Note: the PDK is modified. The flow below ran on ASAP7 with modified .lib files, in which the cells' delays, pin capacitances and power were randomly rescaled. The results are therefore not those of the original ASAP7. The other PDK files (.lef, .gds, wire RC) are unchanged.

--- config.mk ---
export PLATFORM = asap7
export DESIGN_NAME = rr_arbiter_burst
export DESIGN_NICKNAME = d
export VERILOG_FILES = /design/src/rtl/rr_arbiter_burst.sv
export SDC_FILE = /design/constraint.sdc
export NUM_CORES = 1
export LEC_CHECK = 0
export ABC_AREA = 1
export BUFFER_PORTS_ARGS = -buffer_cell BUFx2_ASAP7_75t_R
export CAP_MARGIN = 10
export CORE_UTILIZATION = 53
export CORNER = WC
export DETAILED_ROUTE_END_ITERATION = 10
export MAX_ROUTING_LAYER = M5
export PLACE_DENSITY = 0.77
export SYNTH_ARGS = -nofsm -noshare
export SYNTH_HDL_FRONTEND = slang
export SYNTH_SLANG_ARGS = --single-unit
export WC_NLDM_LIB_FILES = /design/modified/asap7sc7p5t_AO_RVT_SS_nldm_211120.lib /design/modified/asap7sc7p5t_INVBUF_RVT_SS_nldm_220122.lib /design/modified/asap7sc7p5t_OA_RVT_SS_nldm_211120.lib /design/modified/asap7sc7p5t_SIMPLE_RVT_SS_nldm_211120.lib /design/modified/asap7sc7p5t_SEQ_RVT_SS_nldm_220123.lib
--- constraint.sdc ---
# times in ps, capacitances in fF
create_clock -name clk -period 570 [get_ports clk]
set_clock_uncertainty 10 [all_clocks]
set_input_delay 28.5 -clock clk [delete_from_list [all_inputs] [get_ports clk]]
set_output_delay 28.5 -clock clk [all_outputs]
set_load 5 [all_outputs]
--- src/rtl/rr_arbiter_burst.sv ---
// N-way round-robin arbiter with burst holding and registered grant outputs.
// The owner keeps the grant up to MAX_BURST cycles; on release the pointer moves past it.
module rr_arbiter_burst #(
    parameter int N         = 4,
    parameter int MAX_BURST = 4,
    localparam int IDXW     = $clog2(N),
    localparam int CNTW     = $clog2(MAX_BURST + 1)
) (
    input  logic            clk,
    input  logic            rst,
    input  logic [N-1:0]    req,
    output logic [N-1:0]    grant,
    output logic            grant_valid,
    output logic [IDXW-1:0] grant_idx,
    output logic [CNTW-1:0] burst_cnt
);

    localparam logic [0:0] IDLE  = 1'b0;
    localparam logic [0:0] GRANT = 1'b1;

    localparam int unsigned     NU       = N;
    localparam logic [CNTW-1:0] CNT_LAST = CNTW'(MAX_BURST - 1);
    localparam logic [IDXW-1:0] IDX_LAST = IDXW'(N - 1);
    localparam logic [N-1:0]    ONE      = {{(N-1){1'b0}}, 1'b1};

    logic [0:0]      state, state_n;
    logic [IDXW-1:0] ptr, ptr_n;
    logic [IDXW-1:0] owner_inc;
    logic [N-1:0]    grant_n;
    logic [IDXW-1:0] idx_n;
    logic [CNTW-1:0] cnt_n;
    logic [IDXW:0]   hit_idle, hit_rel;
    logic            keep;

    // Returns {found, index} of the first request at or after p, wrapping mod N.
    function automatic logic [IDXW:0] search(input logic [N-1:0] r, input logic [IDXW-1:0] p);
        logic [IDXW:0] res;
        logic [N-1:0]  sh;
        int unsigned   j;
        res = '0;
        for (int unsigned i = 0; i < NU; i++) begin
            j = 32'(p) + i;
            if (j >= NU) j = j - NU;
            sh = r >> j;
            if (!res[IDXW] && sh[0]) res = {1'b1, IDXW'(j)};
        end
        return res;
    endfunction

    always_comb begin
        owner_inc = (grant_idx == IDX_LAST) ? '0 : grant_idx + IDXW'(1);
        hit_idle  = search(req, ptr);
        // The released owner is naturally last in line from owner_inc, so it only
        // wins again when it is the sole requester.
        hit_rel   = search(req, owner_inc);
        keep      = req[grant_idx] && (burst_cnt < CNT_LAST);

        state_n = state;
        ptr_n   = ptr;
        grant_n = grant;
        idx_n   = grant_idx;
        cnt_n   = burst_cnt;

        case (state)
            IDLE: begin
                if (hit_idle[IDXW]) begin
                    state_n = GRANT;
                    idx_n   = hit_idle[IDXW-1:0];
                    grant_n = ONE << hit_idle[IDXW-1:0];
                    cnt_n   = '0;
                end
            end
            GRANT: begin
                if (keep) begin
                    cnt_n = burst_cnt + CNTW'(1);
                end else begin
                    ptr_n = owner_inc;
                    cnt_n = '0;
                    if (hit_rel[IDXW]) begin
                        idx_n   = hit_rel[IDXW-1:0];
                        grant_n = ONE << hit_rel[IDXW-1:0];
                    end else begin
                        state_n = IDLE;
                        idx_n   = '0;
                        grant_n = '0;
                    end
                end
            end
            default: begin
                state_n = IDLE;
                ptr_n   = '0;
                idx_n   = '0;
                grant_n = '0;
                cnt_n   = '0;
            end
        endcase
    end

    always_ff @(posedge clk or posedge rst) begin
        if (rst) begin
            state       <= IDLE;
            ptr         <= '0;
            grant       <= '0;
            grant_valid <= 1'b0;
            grant_idx   <= '0;
            burst_cnt   <= '0;
        end else begin
            state       <= state_n;
            ptr         <= ptr_n;
            grant       <= grant_n;
            grant_valid <= |grant_n;
            grant_idx   <= idx_n;
            burst_cnt   <= cnt_n;
        end
    end

endmodule

--- asap7_excerpts/config.mk ---
# From asap7/config.mk (excerpt)
# The design's config.mk overrides what is set with ?=.
export DONT_USE_CELLS          = *x1p*_ASAP7* *xp*_ASAP7*
export DONT_USE_CELLS          += SDF* ICG*
export IO_PLACER_H             ?= M4
export IO_PLACER_V             ?= M5
export MIN_ROUTING_LAYER       ?= M2
export MIN_CLK_ROUTING_LAYER   ?= M4
export MAX_ROUTING_LAYER       ?= M7
--- asap7_excerpts/tech.lef ---
# From asap7/lef/asap7_tech_1x_201209.lef (excerpt)
LAYER M2
  TYPE ROUTING ;
  DIRECTION HORIZONTAL ;
  WIDTH 0.018 ;
  PITCH 0.045 0.036 ;
END M2
LAYER M3
  TYPE ROUTING ;
  DIRECTION VERTICAL ;
  PITCH 0.036 ;
  WIDTH 0.018 ;
END M3
LAYER M4
  TYPE ROUTING ;
  DIRECTION HORIZONTAL ;
  PITCH 0.048 ;
  WIDTH 0.024 ;
END M4
LAYER M5
  TYPE ROUTING ;
  DIRECTION VERTICAL ;
  PITCH 0.048 ;
  WIDTH 0.024 ;
END M5
LAYER M6
  TYPE ROUTING ;
  DIRECTION HORIZONTAL ;
  PITCH 0.064 ;
  WIDTH 0.032 ;
END M6
LAYER M7
  TYPE ROUTING ;
  DIRECTION VERTICAL ;
  PITCH 0.064 ;
  WIDTH 0.032 ;
  TYPE ROUTING ;
  DIRECTION VERTICAL ;
END M7
# From asap7/lef/asap7sc7p5t_28_R_1x_220121a.lef (excerpt)
SITE asap7sc7p5t
  CLASS CORE ;
  SIZE 0.054 BY 0.270 ;
END asap7sc7p5t
--- asap7_excerpts/setRC.tcl ---
# From asap7/setRC.tcl (excerpt)
# Resistance in kohm and capacitance in fF, per um of wire. Final timing uses extracted values instead.
set_layer_rc -layer M2 -resistance 4.62311E-02 -capacitance 1.84542E-01
set_layer_rc -layer M3 -resistance 3.63251E-02 -capacitance 1.53955E-01
set_layer_rc -layer M4 -resistance 2.03083E-02 -capacitance 1.89434E-01
set_layer_rc -layer M5 -resistance 1.93005E-02 -capacitance 1.71593E-01
set_layer_rc -layer M6 -resistance 1.18619E-02 -capacitance 1.76146E-01
set_layer_rc -layer M7 -resistance 1.25311E-02 -capacitance 1.47030E-01
set_wire_rc -signal -resistance 3.23151E-02 -capacitance 1.73323E-01
set_wire_rc -clock -resistance 5.13971E-02 -capacitance 1.44549E-01
--- asap7_excerpts/modified/cells.lib ---
/* Modified .lib (not the original ASAP7 values) */
/* Excerpt of the modified library that the flow read. Cells: for some kinds of gate, the type with
   the most instances after synthesis of the first run. It also covers part of the worst setup path
   after synthesis of the first run. Some of that path's arcs have their delay table, with only the
   index points near the path's slews and loads. Further tables are examples, with their first few
   index points only. Units and nominal conditions, the same in each file, are given once. Other
   cells, attributes and tables are omitted. */
/* /design/modified/asap7sc7p5t_AO_RVT_SS_nldm_211120.lib (modified) */
library (asap7sc7p5t_AO_RVT_SS_nldm_211120) {
  delay_model : table_lookup;
  capacitive_load_unit (1,ff);
  leakage_power_unit : "1pW";
  time_unit : "1ps";
  voltage_unit : "1V";
  nom_voltage : 0.63;
  lu_table_template (delay_template_7x7_x1) {
    variable_1 : input_net_transition;
    variable_2 : total_output_net_capacitance;
  }
  power_lut_template (power_template_7x7_x1) {
    variable_1 : input_transition_time;
    variable_2 : total_output_net_capacitance;
  }
  cell (AOI21x1_ASAP7_75t_R) {
    area : 0.11664;
    leakage_power () {
      value : 832.034;
    }
    pin (Y) {
      direction : output;
      function : "(!A1 * !B) + (!A2 * !B)";
      timing () {
        related_pin : "A2";
        timing_sense : negative_unate;
        timing_type : combinational;
        cell_rise (delay_template_7x7_x1) {
          index_1 ("5, 10, 20, 40");
          index_2 ("2.88, 5.76, 11.52");
          values ( \
            "27.7388, 45.4291, 80.7863", \
            "29.158, 46.8612, 82.1918", \
            "31.7008, 49.4225, 84.7578", \
            "36.587, 54.3168, 89.765" \
          );
        }
      }
      internal_power () {
        related_pin : "B";
        when : "(!A1 * !A2)";
        rise_power (power_template_7x7_x1) {
          index_1 ("5, 10, 20");
          index_2 ("0.36, 0.72");
          values ( \
            "0.148482, 0.150301", \
            "0.145924, 0.146888", \
            "0.14297, 0.14392" \
          );
        }
      }
    }
    pin (A1) {
      direction : input;
      capacitance : 1.01916;
    }
    pin (A2) {
      direction : input;
      capacitance : 0.876498;
    }
    pin (B) {
      direction : input;
      capacitance : 1.05569;
    }
  }
}
/* /design/modified/asap7sc7p5t_INVBUF_RVT_SS_nldm_220122.lib (modified) */
library (asap7sc7p5t_INVBUF_RVT_SS_nldm_211120) {
  lu_table_template (delay_template_7x7_x1) {
    variable_1 : input_net_transition;
    variable_2 : total_output_net_capacitance;
  }
  cell (BUFx12f_ASAP7_75t_R) {
    area : 0.26244;
    pin (Y) {
      direction : output;
      function : "A";
      timing () {
        related_pin : "A";
        timing_sense : positive_unate;
        timing_type : combinational;
        cell_fall (delay_template_7x7_x1) {
          index_1 ("40, 80, 160");
          index_2 ("11.52, 23.04, 46.08");
          values ( \
            "53.279, 61.1636, 75.0214", \
            "66.9859, 75.2533, 89.3666", \
            "85.354, 94.1358, 108.798" \
          );
        }
      }
    }
    pin (A) {
      direction : input;
      capacitance : 2.28458;
    }
  }
  cell (BUFx3_ASAP7_75t_R) {
    area : 0.08748;
    leakage_power () {
      value : 2065.06;
    }
    pin (Y) {
      direction : output;
      function : "A";
    }
    pin (A) {
      direction : input;
      capacitance : 0.617092;
    }
  }
  cell (INVx13_ASAP7_75t_R) {
    area : 0.2187;
    pin (Y) {
      direction : output;
      function : "!A";
      timing () {
        related_pin : "A";
        timing_sense : negative_unate;
        timing_type : combinational;
        cell_rise (delay_template_7x7_x1) {
          index_1 ("10, 20, 40");
          index_2 ("11.52, 23.04");
          values ( \
            "14.3711, 20.9922", \
            "18.2967, 24.8247", \
            "24.114, 32.7441" \
          );
        }
      }
    }
    pin (A) {
      direction : input;
      capacitance : 7.06755;
    }
  }
  cell (INVx1_ASAP7_75t_R) {
    area : 0.04374;
    leakage_power () {
      value : 537.44;
    }
    pin (Y) {
      direction : output;
      function : "!A";
    }
    pin (A) {
      direction : input;
      capacitance : 0.590341;
    }
  }
}
/* /design/modified/asap7sc7p5t_OA_RVT_SS_nldm_211120.lib (modified) */
library (asap7sc7p5t_OA_RVT_SS_nldm_211120) {
  lu_table_template (delay_template_7x7_x1) {
    variable_1 : input_net_transition;
    variable_2 : total_output_net_capacitance;
  }
  cell (OA21x2_ASAP7_75t_R) {
    area : 0.10206;
    leakage_power () {
      value : 1472.45;
    }
    pin (Y) {
      direction : output;
      function : "(A1 * B) + (A2 * B)";
      timing () {
        related_pin : "A1";
        timing_sense : positive_unate;
        timing_type : combinational;
        cell_rise (delay_template_7x7_x1) {
          index_1 ("5, 10");
          index_2 ("1.44, 2.88, 5.76");
          values ( \
            "49.8255, 59.3992, 76.1089", \
            "52.3519, 61.9387, 78.6538" \
          );
        }
      }
    }
    pin (A1) {
      direction : input;
      capacitance : 0.569436;
    }
    pin (A2) {
      direction : input;
      capacitance : 0.602646;
    }
    pin (B) {
      direction : input;
      capacitance : 0.590085;
    }
  }
}
/* /design/modified/asap7sc7p5t_SIMPLE_RVT_SS_nldm_211120.lib (modified) */
library (asap7sc7p5t_SIMPLE_RVT_SS_nldm_211120) {
  lu_table_template (delay_template_7x7_x1) {
    variable_1 : input_net_transition;
    variable_2 : total_output_net_capacitance;
  }
  power_lut_template (power_template_7x7_x1) {
    variable_1 : input_transition_time;
    variable_2 : total_output_net_capacitance;
  }
  cell (AND2x2_ASAP7_75t_R) {
    area : 0.08748;
    leakage_power () {
      value : 925.969;
    }
    pin (Y) {
      direction : output;
      function : "(A * B)";
      timing () {
        related_pin : "A";
        timing_sense : positive_unate;
        timing_type : combinational;
        cell_fall (delay_template_7x7_x1) {
          index_1 ("10, 20, 40");
          index_2 ("1.44, 2.88");
          values ( \
            "32.9287, 37.9062", \
            "36.6487, 41.6379", \
            "44.427, 49.3975" \
          );
        }
      }
    }
    pin (A) {
      direction : input;
      capacitance : 0.53252;
    }
    pin (B) {
      direction : input;
      capacitance : 0.583562;
    }
  }
  cell (NAND2x1_ASAP7_75t_R) {
    area : 0.08748;
    leakage_power () {
      value : 611.94;
    }
    pin (Y) {
      direction : output;
      function : "(!A) + (!B)";
      timing () {
        related_pin : "A";
        timing_sense : negative_unate;
        timing_type : combinational;
        cell_fall (delay_template_7x7_x1) {
          index_1 ("40, 80");
          index_2 ("0.72, 1.44, 2.88");
          values ( \
            "26.7564, 32.7471, 43.3756", \
            "34.0555, 41.969, 55.0144" \
          );
        }
      }
      internal_power () {
        related_pin : "B";
        rise_power (power_template_7x7_x1) {
          index_1 ("5, 10, 20");
          index_2 ("0.72, 1.44");
          values ( \
            "0.164124, 0.169258", \
            "0.157384, 0.163811", \
            "0.152149, 0.155616" \
          );
        }
      }
    }
    pin (A) {
      direction : input;
      capacitance : 1.01739;
    }
    pin (B) {
      direction : input;
      capacitance : 1.01689;
    }
  }
  cell (NOR2x1_ASAP7_75t_R) {
    area : 0.08748;
    leakage_power () {
      value : 568.063;
    }
    pin (Y) {
      direction : output;
      function : "(!A * !B)";
      timing () {
        related_pin : "A";
        timing_sense : negative_unate;
        timing_type : combinational;
        cell_rise (delay_template_7x7_x1) {
          index_1 ("5, 10");
          index_2 ("0.72, 1.44, 2.88");
          values ( \
            "20.7776, 27.7063, 41.4123", \
            "23.2094, 30.1895, 43.9519" \
          );
        }
      }
    }
    pin (A) {
      direction : input;
      capacitance : 0.987215;
    }
    pin (B) {
      direction : input;
      capacitance : 1.00344;
    }
  }
  cell (TIEHIx1_ASAP7_75t_R) {
    area : 0.04374;
    leakage_power () {
      value : 0.801249;
    }
    pin (H) {
      direction : output;
      function : "1";
    }
  }
  cell (XOR2x2_ASAP7_75t_R) {
    area : 0.16038;
    leakage_power () {
      value : 1514.1;
    }
    pin (Y) {
      direction : output;
      function : "(A * !B) + (!A * B)";
      timing () {
        related_pin : "A";
        timing_sense : positive_unate;
        timing_type : combinational;
        when : "!B";
        cell_rise (delay_template_7x7_x1) {
          index_1 ("5, 10, 20");
          index_2 ("1.44, 2.88");
          values ( \
            "35.6363, 42.2231", \
            "37.2076, 43.7803", \
            "39.9145, 46.487" \
          );
        }
      }
    }
    pin (A) {
      direction : input;
      capacitance : 0.855728;
    }
    pin (B) {
      direction : input;
      capacitance : 0.910168;
    }
  }
}
/* /design/modified/asap7sc7p5t_SEQ_RVT_SS_nldm_220123.lib (modified) */
library (asap7sc7p5t_SEQ_RVT_SS_nldm_220123) {
  lu_table_template (delay_template_7x7) {
    variable_1 : input_net_transition;
    variable_2 : total_output_net_capacitance;
  }
  power_lut_template (passive_power_template_7x1) {
    variable_1 : input_transition_time;
  }
  cell (DFFASRHQNx1_ASAP7_75t_R) {
    area : 0.37908;
    leakage_power () {
      value : 2682.94;
    }
    pin (QN) {
      direction : output;
      function : "IQN";
      timing () {
        related_pin : "CLK";
        timing_sense : non_unate;
        timing_type : rising_edge;
        cell_fall (delay_template_7x7) {
          index_1 ("5, 10");
          index_2 ("1.44, 2.88");
          values ( \
            "91.4924, 105.972", \
            "93.3826, 107.865" \
          );
        }
      }
    }
    pin (CLK) {
      direction : input;
      capacitance : 0.499079;
      internal_power () {
        when : "(!D * !RESETN * !SETN * !QN)";
        rise_power (passive_power_template_7x1) {
          index_1 ("5, 10, 20");
          values ( \
            "0.212268, 0.210696, 0.208206" \
          );
        }
      }
    }
    pin (D) {
      direction : input;
      capacitance : 0.606983;
    }
    pin (RESETN) {
      direction : input;
      capacitance : 0.809629;
    }
    pin (SETN) {
      direction : input;
      capacitance : 1.18037;
    }
    ff (IQN,IQNN) {
      clear : "!SETN";
      clocked_on : "CLK";
      next_state : "!D";
      preset : "!RESETN";
    }
  }
}
# results with the modified .lib
=== Use of the excerpt's cells after synthesis of the first run ===
{| class="wikitable"
|+ Cells by type
! library cell !! number !! area (µm²)
|-
| INVx1 || 33 || 1.443
|-
| AOI21x1 || 30 || 3.499
|-
| NAND2x1 || 17 || 1.487
|-
| AND2x2 || 15 || 1.312
|-
| DFFASRHQNx1 || 12 || 4.549
|-
| NOR2x1 || 6 || 0.525
|-
| XOR2x2 || 3 || 0.481
|-
| OA21x2 || 3 || 0.306
|-
| BUFx3 || 3 || 0.262
|-
| BUFx12f || 1 || 0.262
|-
| INVx13 || 1 || 0.219
|-
| TIEHIx1 || 1 || 0.044
|-
| types not in the excerpt (16) || 50 || 5.832
|-
| all cells || 175 || 20.222
|}

=== Worst setup path after synthesis of the first run, arc by arc ===
Ideal clock, no wire load.

* Path type: reg-to-reg
* Clock arrival at the launching flip-flop: 0.0 ps

{| class="wikitable"
|+ Arc by arc
! library cell !! pins !! transitions !! input transition (ps) !! output load (fF) !! arc delay (ps)
|-
| DFFASRHQNx1 || CLK->QN || rise->fall || 0.0 || 2.28 || 98.1
|-
| BUFx12f || A->Y || fall->fall || 54.9 || 14.34 || 60.3
|-
| INVx13 || A->Y || fall->rise || 29.4 || 14.39 || 22.9
|-
| NAND2x2 || A->Y || rise->fall || 27.8 || 1.96 || 25.2
|-
| AND2x4 || B->Y || fall->fall || 23.6 || 1.75 || 33.5
|-
| AOI21x1 || A2->Y || fall->rise || 13.5 || 8.35 || 63.7
|-
| INVx2 || A->Y || rise->fall || 123.0 || 1.41 || 29.9
|-
| AOI21x1 || A2->Y || fall->rise || 34.3 || 3.94 || 41.7
|-
| INVx3 || A->Y || rise->fall || 72.3 || 4.24 || 32.2
|-
| AOI211x1 || C->Y || fall->rise || 34.3 || 1.53 || 33.0
|-
| NAND2x1 || A->Y || rise->fall || 48.2 || 0.52 || 26.5
|-
| AND2x2 || A->Y || fall->fall || 27.1 || 1.70 || 40.3
|-
| AND2x4 || A->Y || fall->fall || 17.7 || 1.90 || 33.0
|-
| NAND2x2 || A->Y || fall->rise || 13.4 || 0.61 || 21.9
|}

* Arrival time: 562.1 ps
* Data required time: 522.6 ps
* Slack: -39.6 ps

# results with the modified .lib
==> summary.txt, run 1 <==
Arrival time of the worst setup path: 650 ps
DR WL/cell: 1.32 um
P&R area growth vs syn: 26.0%
GR Overflow Total: 0
Final Cell Area: 25.5 um2
Clock sink count: 12
Initial DRC count: 10
Post-synth top flop: DFFASRHQNx1
Largest net degree at the start of global routing: 13
N_diodes: 0
Net count, final: 240
Core Region: 36.2 um2
Post-DRT Antenna Nets: 0
Max-Slew Margin vs Limit: 38.2%
Clock latency on the worst-skew pair: 85 ps
Root Driver: BUFx2
Req. time, crit path: 617 ps
Syn Inst Count: 175
Htree depth: 1
Die Area: 66.9 um2
Final GP Congestion: 0.517
Port Buf Inserts: 14
Ys Warns: 1
DP Cell Count: 265
HP Class: in2async
CTS Buf Count: 3
CTS tree: built
Post-route minimum period: 602 ps
Starting Density: 55.8%
Total GRT Usage: 9.69%
R2r setup slk: -32 ps
Critical Path Fanout Max: 5
I/O pin count: 16
First-pass DRT Iterations: 2
FFs w/ async S/R, synth: 100%
Placement Cell Area: 24.5 um2
Die X: 8.18 um
CP Class: reg2reg
Yosys cell types: 28
Max-Cap Viols: 0
First-pass GRT wire length: 650 um
Status: finished with violations
Register area share after synthesis: 22.5%
CTS clk-pin slew, worst paths: 47 ps
Synth Cell Area: 20.2 um2
DRT Wirelength: 365 um
DP Worst Slack: -37.4 ps
Final count of negative-setup-slack endpoints: 6
Via count: 1580
Failing checks: setup timing
Crit start category: flip-flop
HPWL after DPL: 313 um
Kind of end point of the critical path: flip-flop
Worst reg2reg path endpoint: grant_valid$_DFF_PP0_
DRC Markers: 0
Worst-Margin Slew: 198 ps
Die height: 8.18 um
Final hold violations: 0
Vias/cell: 5.72
Slew Limit Fails: 0
RSZ-0062 raised after global routing: yes
Final Util: 70.3%
Fin crit share: 106%
Post-Layout Cell Count: 276
Setup WS post-layout: -32.1 ps
Yosys reg bits: 12
Fraction of layout cells with a size suffix above 1: 41.4%
Max clock buf depth: 2
Highest clock rate: 1660 MHz
FF-to-FF path depth: 11
Row count: 22
Vias in the first global route: 1572
Avg Inst Size Synth: 0.116 um2
Worst R2R Start: grant_idx[0]$_DFFE_PP0P_
[worst max-delay path: stages (launching register included)]
cell and delay (ps):
DFFASRHQNx1 122, BUFx2 77, XOR2x2 75, AOI21x1 20
AO21x1 36, AOI21x1 18, XOR2x2 54, INVx1 37
NAND2x1 30, AND2x2 41, AND2x4 34, NAND2x2 19
[placed cells by master (no fill, tap or decap), drive strengths merged, types with 6 or more instances in the layout]
| master | Yosys | routed |
|---|---|---|
| AND2 | 18 | 18 |
| NAND2 | 21 | 21 |
| INV | 41 | 41 |
| DFFASRHQN | 12 | 12 |
| AOI21 | 30 | 30 |
| BUF | 6 | 52 |
| TIEHI | 1 | 12 |
| AOI211 | 6 | 6 |
| NOR2 | 6 | 6 |
| AO21 | 14 | 14 |
[kinds of logic (layout without fill, tap and decap cells)]
family          count (synthesis)  in the layout  share of synthesized area, %
compound gates                 59             59                          35.0
xor+xnor                        5              5                          3.97
buf+inv                        47             93                          13.9
flops                          12             12                          22.5
other cells                     2             13                         0.433
simple gates                   50             50                          24.2
[state kept, by name, summed over array words and instances, names as in the netlist]
register / count
grant_valid: 1
state: 1
ptr: 2
grant: 4
burst_cnt: 2
grant_idx: 2
[synthesized netlist by cell type, types with 2 or more instances]
library cell  instances  area [um2]
BUFx3                 3       0.262
AOI21x1              30        3.50
AOI22x1               2       0.292
NAND2x1              17        1.49
AO31x2                2       0.467
AND3x1                4       0.350
XNOR2x2               2       0.321
NAND2x2               4       0.583
INVx2                 4       0.233
AO21x1               14        1.22
XOR2x2                3       0.481
OA21x2                3       0.306
AOI211x1              6        1.05
DFFASRHQNx1          12        4.55
NOR2x1                6       0.525
AND2x2               15        1.31
BUFx2                 2       0.146
INVx3                 2       0.146
INVx1                33        1.44
AND2x4                3       0.437
[worst max path at each step]
| stage | startpoint | to | slack [ps] | depth (start not counted) |
|---|---|---|---|---|
| 4_1_cts | grant_idx[0]$_DFFE_PP0P_ | grant_valid$_DFF_PP0_ | -30 | 11 |
| 3_3_place_gp | grant_idx[0]$_DFFE_PP0P_ | grant_valid$_DFF_PP0_ | -27 | 13 |
| 6_report | grant_idx[0]$_DFFE_PP0P_ | grant_valid$_DFF_PP0_ | -32 | 11 |
| 2_1_floorplan | grant_idx[0]$_DFFE_PP0P_ | grant_valid$_DFF_PP0_ | -34 | 13 |
| 3_5_place_dp | grant_idx[0]$_DFFE_PP0P_ | grant_valid$_DFF_PP0_ | -37 | 13 |
| 5_1_grt | grant_idx[0]$_DFFE_PP0P_ | grant_valid$_DFF_PP0_ | -49 | 13 |
[metal layers]
metal  up-vias  track usage [%]  wire [um]
M1         652                -          -
M2         847             15.1        129
M3          65             17.3        209
M4          16             1.98         19
M5           0             1.23          6
M6           0                -          0
M7           -                -          0
[repair_timing]
item,4_1_cts,5_1_grt
setup endpoints to repair,7,10
hold endpoints to repair,12,0
hold buffers,1,0
pin swaps,3,4
setup buffers,5,2
gates resized for setup,6,1
[cell type report]
cell class	instances	area, um2
clock buffer	3	0.219
fill	205	10.8
inverter	41	2.19
multi-input combinational	114	12.8
sequential	12	4.55
tap	44	1.28
tie	13	0.569
timing repair buffer	49	3.85
[through the flow]
step	hold slack, ps	TNS [ps]
6_report	19.6	-67.8
3_3_place_gp	86.0	-62.9
4_1_cts	21.1	-60.6
5_1_grt	25.8	-191
3_5_place_dp	87.4	-99.4
2_1_floorplan	38.2	-58.9
Power of run 1 is not shown: default switching activity piles up to over one toggle a cycle in this logic, so the estimate is an artifact.
==> run 2: changes to the inputs <==
--- a/config.mk
+++ b/config.mk
@@ -6,13 +6,14 @@
 export NUM_CORES = 1
 export LEC_CHECK = 0
 export ABC_AREA = 1
-export BUFFER_PORTS_ARGS = -buffer_cell BUFx2_ASAP7_75t_R
 export CAP_MARGIN = 10
-export CORE_UTILIZATION = 53
+export CORE_UTILIZATION = 57
 export CORNER = WC
 export DETAILED_ROUTE_END_ITERATION = 10
+export DONT_BUFFER_PORTS = 1
+export GPL_ROUTABILITY_DRIVEN = 0
 export MAX_ROUTING_LAYER = M5
-export PLACE_DENSITY = 0.77
+export PLACE_DENSITY = 0.78
 export SYNTH_ARGS = -nofsm -noshare
 export SYNTH_HDL_FRONTEND = slang
 export SYNTH_SLANG_ARGS = --single-unit
# results with the modified .lib
==> summary.txt, run 2 (same netlist as run 1, synthesis figures left out) <==
Vias in the first global route: 1570 (was 1572)
Vias/cell: 5.99 (was 5.72)
Clock latency on the worst-skew pair: 90 ps (was 85 ps)
DRT Wirelength: 396 um (was 365 um)
Req. time, crit path: 622 ps (was 617 ps)
HP Class: in2reg (was in2async)
HPWL after DPL: 324 um (was 313 um)
Most frequent cells in the layout: INVx1, AOI21x1, BUFx2 (was BUFx2, INVx1, AOI21x1)
DRC Markers: 0 (unchanged)
Crit start category: flip-flop (unchanged)
Critical Path Fanout Max: 6 (was 5)
Core Region: 33.4 um2 (was 36.2 um2)
Max-Cap Viols: 0 (unchanged)
CTS Buf Count: 3 (unchanged)
Most common cell after layout, fill and taps aside: INVx1 (was BUFx2)
Setup WS post-layout: -45.5 ps (was -32.1 ps)
Post-DRT Antenna Nets: 0 (unchanged)
Port Buf Inserts: 0 (was 14)
Hold Crit Start: req[3]
Post-route minimum period: 615 ps (was 602 ps)
CTS clk-pin slew, worst paths: 57 ps (was 47 ps)
Multi-input logic area: 12.8 um2 (about the same)
CP Class: reg2reg (unchanged)
First-pass GRT wire length: 695 um (was 650 um)
Hold Path Sink: grant[3]$_DFF_PP0_
I/O pin count: 16 (unchanged)
Reg with most FFs: grant (unchanged)
Net count, final: 228 (was 240)
Die height: 7.96 um (was 8.18 um)
Final hold violations: 0 (unchanged)
Row count: 21 (was 22)
Highest clock rate: 1620 MHz (was 1660 MHz)
Worst Hold Depth: 6
DRT M2 WL: 134 um (was 129 um)
Max-Slew Margin vs Limit: 60.3% (was 38.2%)
Arrival time of the worst setup path: 667 ps (was 650 ps)
FF-to-FF path depth: 13 (was 11)
Status: finished with violations (unchanged)
Max clock buf depth: 2 (unchanged)
Initial DRC count: 14 (was 10)
RSZ-0062 raised after global routing: yes (unchanged)
Via count: 1575 (was 1580)
Htree depth: 1 (unchanged)
Slew Limit Fails: 0 (unchanged)
M4 wire len: 25 um (was 19 um)
FILL cells: 170 (was 205)
Max FFs per register: 4 (unchanged)
DP Worst Slack: -49.3 ps (was -37.4 ps)
Worst-Margin Slew: 127 ps (was 198 ps)
Die X: 7.96 um (was 8.18 um)
DR WL/cell: 1.51 um (was 1.32 um)
Register Area: 4.55 um2 (unchanged)
Fraction of layout cells with a size suffix above 1: 38.0% (was 41.4%)
Kind of end point of the critical path: flip-flop (unchanged)
P&R area growth vs syn: 23.4% (was 26.0%)
Failing checks: setup timing (unchanged)
GR Overflow Total: 0 (unchanged)
R2r setup slk: -45 ps (was -32 ps)
Root Driver: BUFx2 (unchanged)
M3 wire length: 227 um (was 209 um)
Clock sink count: 12 (unchanged)
Largest net degree at the start of global routing: 13 (unchanged)
Final count of negative-setup-slack endpoints: 7 (was 6)
Worst R2R Start: grant_idx[0]$_DFFE_PP0P_ (unchanged)
Die Area: 63.3 um2 (was 66.9 um2)
Starting Density: 60.6% (was 55.8%)
N_diodes: 0 (unchanged)
Worst reg2reg path endpoint: grant_valid$_DFF_PP0_ (unchanged)
Total GRT Usage: 11.7% (was 9.69%)
First-pass DRT Iterations: 3 (was 2)
Fin crit share: 108% (was 106%)
CTS tree: built (unchanged)
run 2: cell type report:
cell class,instances,share of cell area (%)
timing repair buffer,36,12.9
tie,13,2.28
inverter,41,8.71
clock buffer,4,1.34
sequential,12,18.2
tap,42,4.91
multi-input combinational,114,51.2
timing repair inverter,1,0.468
run 2: how the worst max path moves through the flow:
| stage | slack [ps] | end | start |
|---|---|---|---|
| after detailed placement | -49 | grant_valid$_DFF_PP0_ | grant_idx[0]$_DFFE_PP0P_ |
| after global routing | -61 | grant_valid$_DFF_PP0_ | grant_idx[0]$_DFFE_PP0P_ |
| after CTS | -40 | grant_valid$_DFF_PP0_ | grant_idx[0]$_DFFE_PP0P_ |
| final | -45 | grant_valid$_DFF_PP0_ | grant_idx[0]$_DFFE_PP0P_ |
| after floorplan | -34 | grant_valid$_DFF_PP0_ | grant_idx[0]$_DFFE_PP0P_ |
| after global placement | -31 | grant_valid$_DFF_PP0_ | grant_idx[0]$_DFFE_PP0P_ |
run 2: through the flow:
stage,util (%),hold slack [ps],std cells,TNS [ps],area [um2]
after global placement,70.9,49.0,250,-49.6,23.7
after global routing,74.7,27.4,263,-243,24.9
after floorplan,-,38.2,186,-58.9,20.7
after CTS,74.6,24.0,263,-66.5,24.9
after detailed placement,70.9,52.3,250,-121,23.7
final,74.7,25.3,263,-111,24.9
run 2: per-layer routing:
| metal | track usage [%] | share of wire [%] |
|---|---|---|
| M2 | 17.6 | 34 |
| M7 | - | 0 |
| M6 | - | 0 |
| M5 | 2.83 | 1.8 |
| M4 | 1.23 | 6.3 |
| M3 | 21.2 | 57 |
run 2: critical path, cell delays in order (launching register included):
cell and delay [ps]:
DFFASRHQNx1 129, BUFx3 68, AND2x4 40, INVx3 15, AOI21x1 17, AOI21x1 50
INVx2 27, AOI21x1 39, INVx3 33, AOI211x1 35, NAND2x1 27, AND2x2 42
AND2x4 33, NAND2x2 19
run 2: repair_timing:
action	4_1_cts	5_1_grt
setup endpoints to repair	6	10
hold endpoints to repair	12	0
pin swaps	1	0
gates resized for setup	3	1
hold buffers	3	0
cloned	1	0
setup buffers	5	0
Power of run 2 is left out for the same reason.
==> run 3: changes to the inputs <==
--- a/config.mk
+++ b/config.mk
@@ -17,4 +17,5 @@
 export SYNTH_ARGS = -nofsm -noshare
 export SYNTH_HDL_FRONTEND = slang
 export SYNTH_SLANG_ARGS = --single-unit
+export TNS_END_PERCENT = 1
 export WC_NLDM_LIB_FILES = /design/modified/asap7sc7p5t_AO_RVT_SS_nldm_211120.lib /design/modified/asap7sc7p5t_INVBUF_RVT_SS_nldm_220122.lib /design/modified/asap7sc7p5t_OA_RVT_SS_nldm_211120.lib /design/modified/asap7sc7p5t_SIMPLE_RVT_SS_nldm_211120.lib /design/modified/asap7sc7p5t_SEQ_RVT_SS_nldm_220123.lib
# results with the modified .lib
==> summary.txt, run 3 (same netlist as run 1, synthesis figures left out) <==
Highest clock rate: 1630 MHz (was 1620 MHz)
HPWL after DPL: 322 um (was 324 um)
FILL cells: 179 (was 170)
Req. time, crit path: 619 ps (was 622 ps)
Die X: 7.96 um (unchanged)
Port Buf Inserts: 0 (unchanged)
Die Area: 63.3 um2 (unchanged)
N_diodes: 0 (unchanged)
Final count of negative-setup-slack endpoints: 7 (unchanged)
Die height: 7.96 um (unchanged)
I/O pin count: 16 (unchanged)
Most frequent cells in the layout: BUFx2, INVx1, AOI21x1 (was INVx1, AOI21x1, BUFx2)
Initial DRC count: 34 (was 14)
CTS tree: built (unchanged)
Buf/Inv on CP: 4 (unchanged)
Row count: 21 (unchanged)
Fin crit share: 108% (about the same)
Placement Cell Area: 23.7 um2 (about the same)
First-pass GRT wire length: 652 um (was 695 um)
CP Class: reg2reg (unchanged)
Fraction of layout cells with a size suffix above 1: 40.9% (was 38.0%)
CP top delay family: simple AND/OR/NAND/NOR gates (unchanged)
HP Class: in2reg (unchanged)
GR Overflow Total: 0 (unchanged)
Crit path depth: 13 (unchanged)
Reg with most FFs: grant (unchanged)
Slowest stage delay, CP: 126 ps (was 129 ps)
Worst R2R Start: grant_idx[0]$_DFFE_PP0P_ (unchanged)
Worst Setup SP: grant_idx[0]$_DFFE_PP0P_ (unchanged)
Kind of end point of the critical path: flip-flop (unchanged)
Final hold violations: 0 (unchanged)
Failing checks: setup timing (unchanged)
Crit path top cell by count: AOI21x1 (unchanged)
Final Cell Area: 25.6 um2 (was 24.9 um2)
DRC Markers: 0 (unchanged)
Htree depth: 1 (unchanged)
Core Region: 33.4 um2 (unchanged)
Clock sink count: 12 (unchanged)
DR WL/cell: 1.45 um (was 1.51 um)
Most common cell after layout, fill and taps aside: BUFx2 (was INVx1)
Setup WS post-layout: -43.5 ps (was -45.5 ps)
Arrival time of the worst setup path: 663 ps (was 667 ps)
DRT Wirelength: 395 um (was 396 um)
Worst reg2reg path endpoint: grant_valid$_DFF_PP0_ (unchanged)
Root Driver: BUFx2 (unchanged)
Largest net degree at the start of global routing: 13 (unchanged)
Slew Limit Fails: 0 (unchanged)
P&R area growth vs syn: 26.8% (was 23.4%)
R2r setup slk: -44 ps (was -45 ps)
Max-Cap Viols: 0 (unchanged)
Worst-Margin Slew: 131 ps (was 127 ps)
Status: finished with violations (unchanged)
Crit-path cells: BUFx3, AND2x4, INVx3, AOI21x1, AOI21x1, INVx2, AOI21x1, INVx3, AOI211x1, NAND2x1, AND2x2, AND2x4, NAND2x2 (unchanged)
RSZ-0062 raised after global routing: yes (unchanged)
First-pass DRT Iterations: 2 (was 3)
Max clock buf depth: 2 (unchanged)
Critical Path Fanout Max: 6 (unchanged)
Post-DRT Antenna Nets: 0 (unchanged)
FF-to-FF path depth: 13 (unchanged)
Net count, final: 237 (was 228)
Max FFs per register: 4 (unchanged)
CTS Buf Count: 3 (unchanged)
Clock latency on the worst-skew pair: 88 ps (was 90 ps)
Starting Density: 60.6% (unchanged)
Final Util: 76.8% (was 74.7%)
CP endpoint: grant_valid$_DFF_PP0_ (unchanged)
Via count: 1554 (was 1575)
Vias/cell: 5.71 (was 5.99)
Vias in the first global route: 1531 (was 1570)
Max-Slew Margin vs Limit: 59.1% (was 60.3%)
CTS clk-pin slew, worst paths: 56 ps (was 57 ps)
Critical path's slowest cell: DFFASRHQNx1 (unchanged)
Post-route minimum period: 614 ps (was 615 ps)
Crit start category: flip-flop (unchanged)
Total GRT Usage: 10.8% (was 11.7%)
==> run 3: how the worst min path moves through the flow <==
| stage | depth (start not counted) | end | start |
|---|---|---|---|
| after floorplan | 1 | burst_cnt[0]$_DFFE_PP0P_ | rst |
| after global placement | 1 | grant_valid$_DFF_PP0_ | rst |
| after detailed placement | 1 | grant[2]$_DFF_PP0_ | rst |
| after CTS | 5 | state$_DFF_PP0_ | req[0] |
| after global routing | 6 | grant[3]$_DFF_PP0_ | req[3] |
| final | 6 | grant[3]$_DFF_PP0_ | req[3] |
==> run 3: through the flow <==
step	setup slack, ps	TNS, ps	hold WS, ps	cells
finish	-43.5	-109	29.2	272
detailed placement	-50.6	-151	52.2	251
global placement	-31.4	-60.6	49.0	251
floorplan	-34.4	-58.9	38.2	186
CTS	-42.8	-103	23.4	263
global route	-62.2	-245	31.1	272
==> run 3: timing repair <==
item	in CTS	in global routing
pin swaps	2	11
hold endpoints to repair	12	0
hold buffers	3	0
setup endpoints to repair	8	10
setup buffers	5	9
resized for setup	2	6
==> run 3: cell type report <==
class	instances	area, um2	area share [%]
clock buffer	4	0.335	1.31
timing repair buffer	46	3.99	15.6
tie	13	0.569	2.22
sequential	12	4.55	17.7
multi-input combinational	114	12.8	49.8
tap	42	1.22	4.78
inverter	41	2.20	8.58
==> run 3: metal layers <==
metal	track usage, %	wire length (um)	part of all wire (%)
M4	1.43	33	8.4
M6	-	0	0
M5	2.41	8	2.0
M7	-	0	0
M2	16.0	128	32
M3	19.9	224	57
==> run 3: worst min-delay path, stage by stage <==
cell and delay, ps:
NAND2x1 22, AOI21x1 24, AOI21x1 23, AOI21x1 25
AOI21x1 22, INVx1 13
Power of run 3 is left out for the same reason.
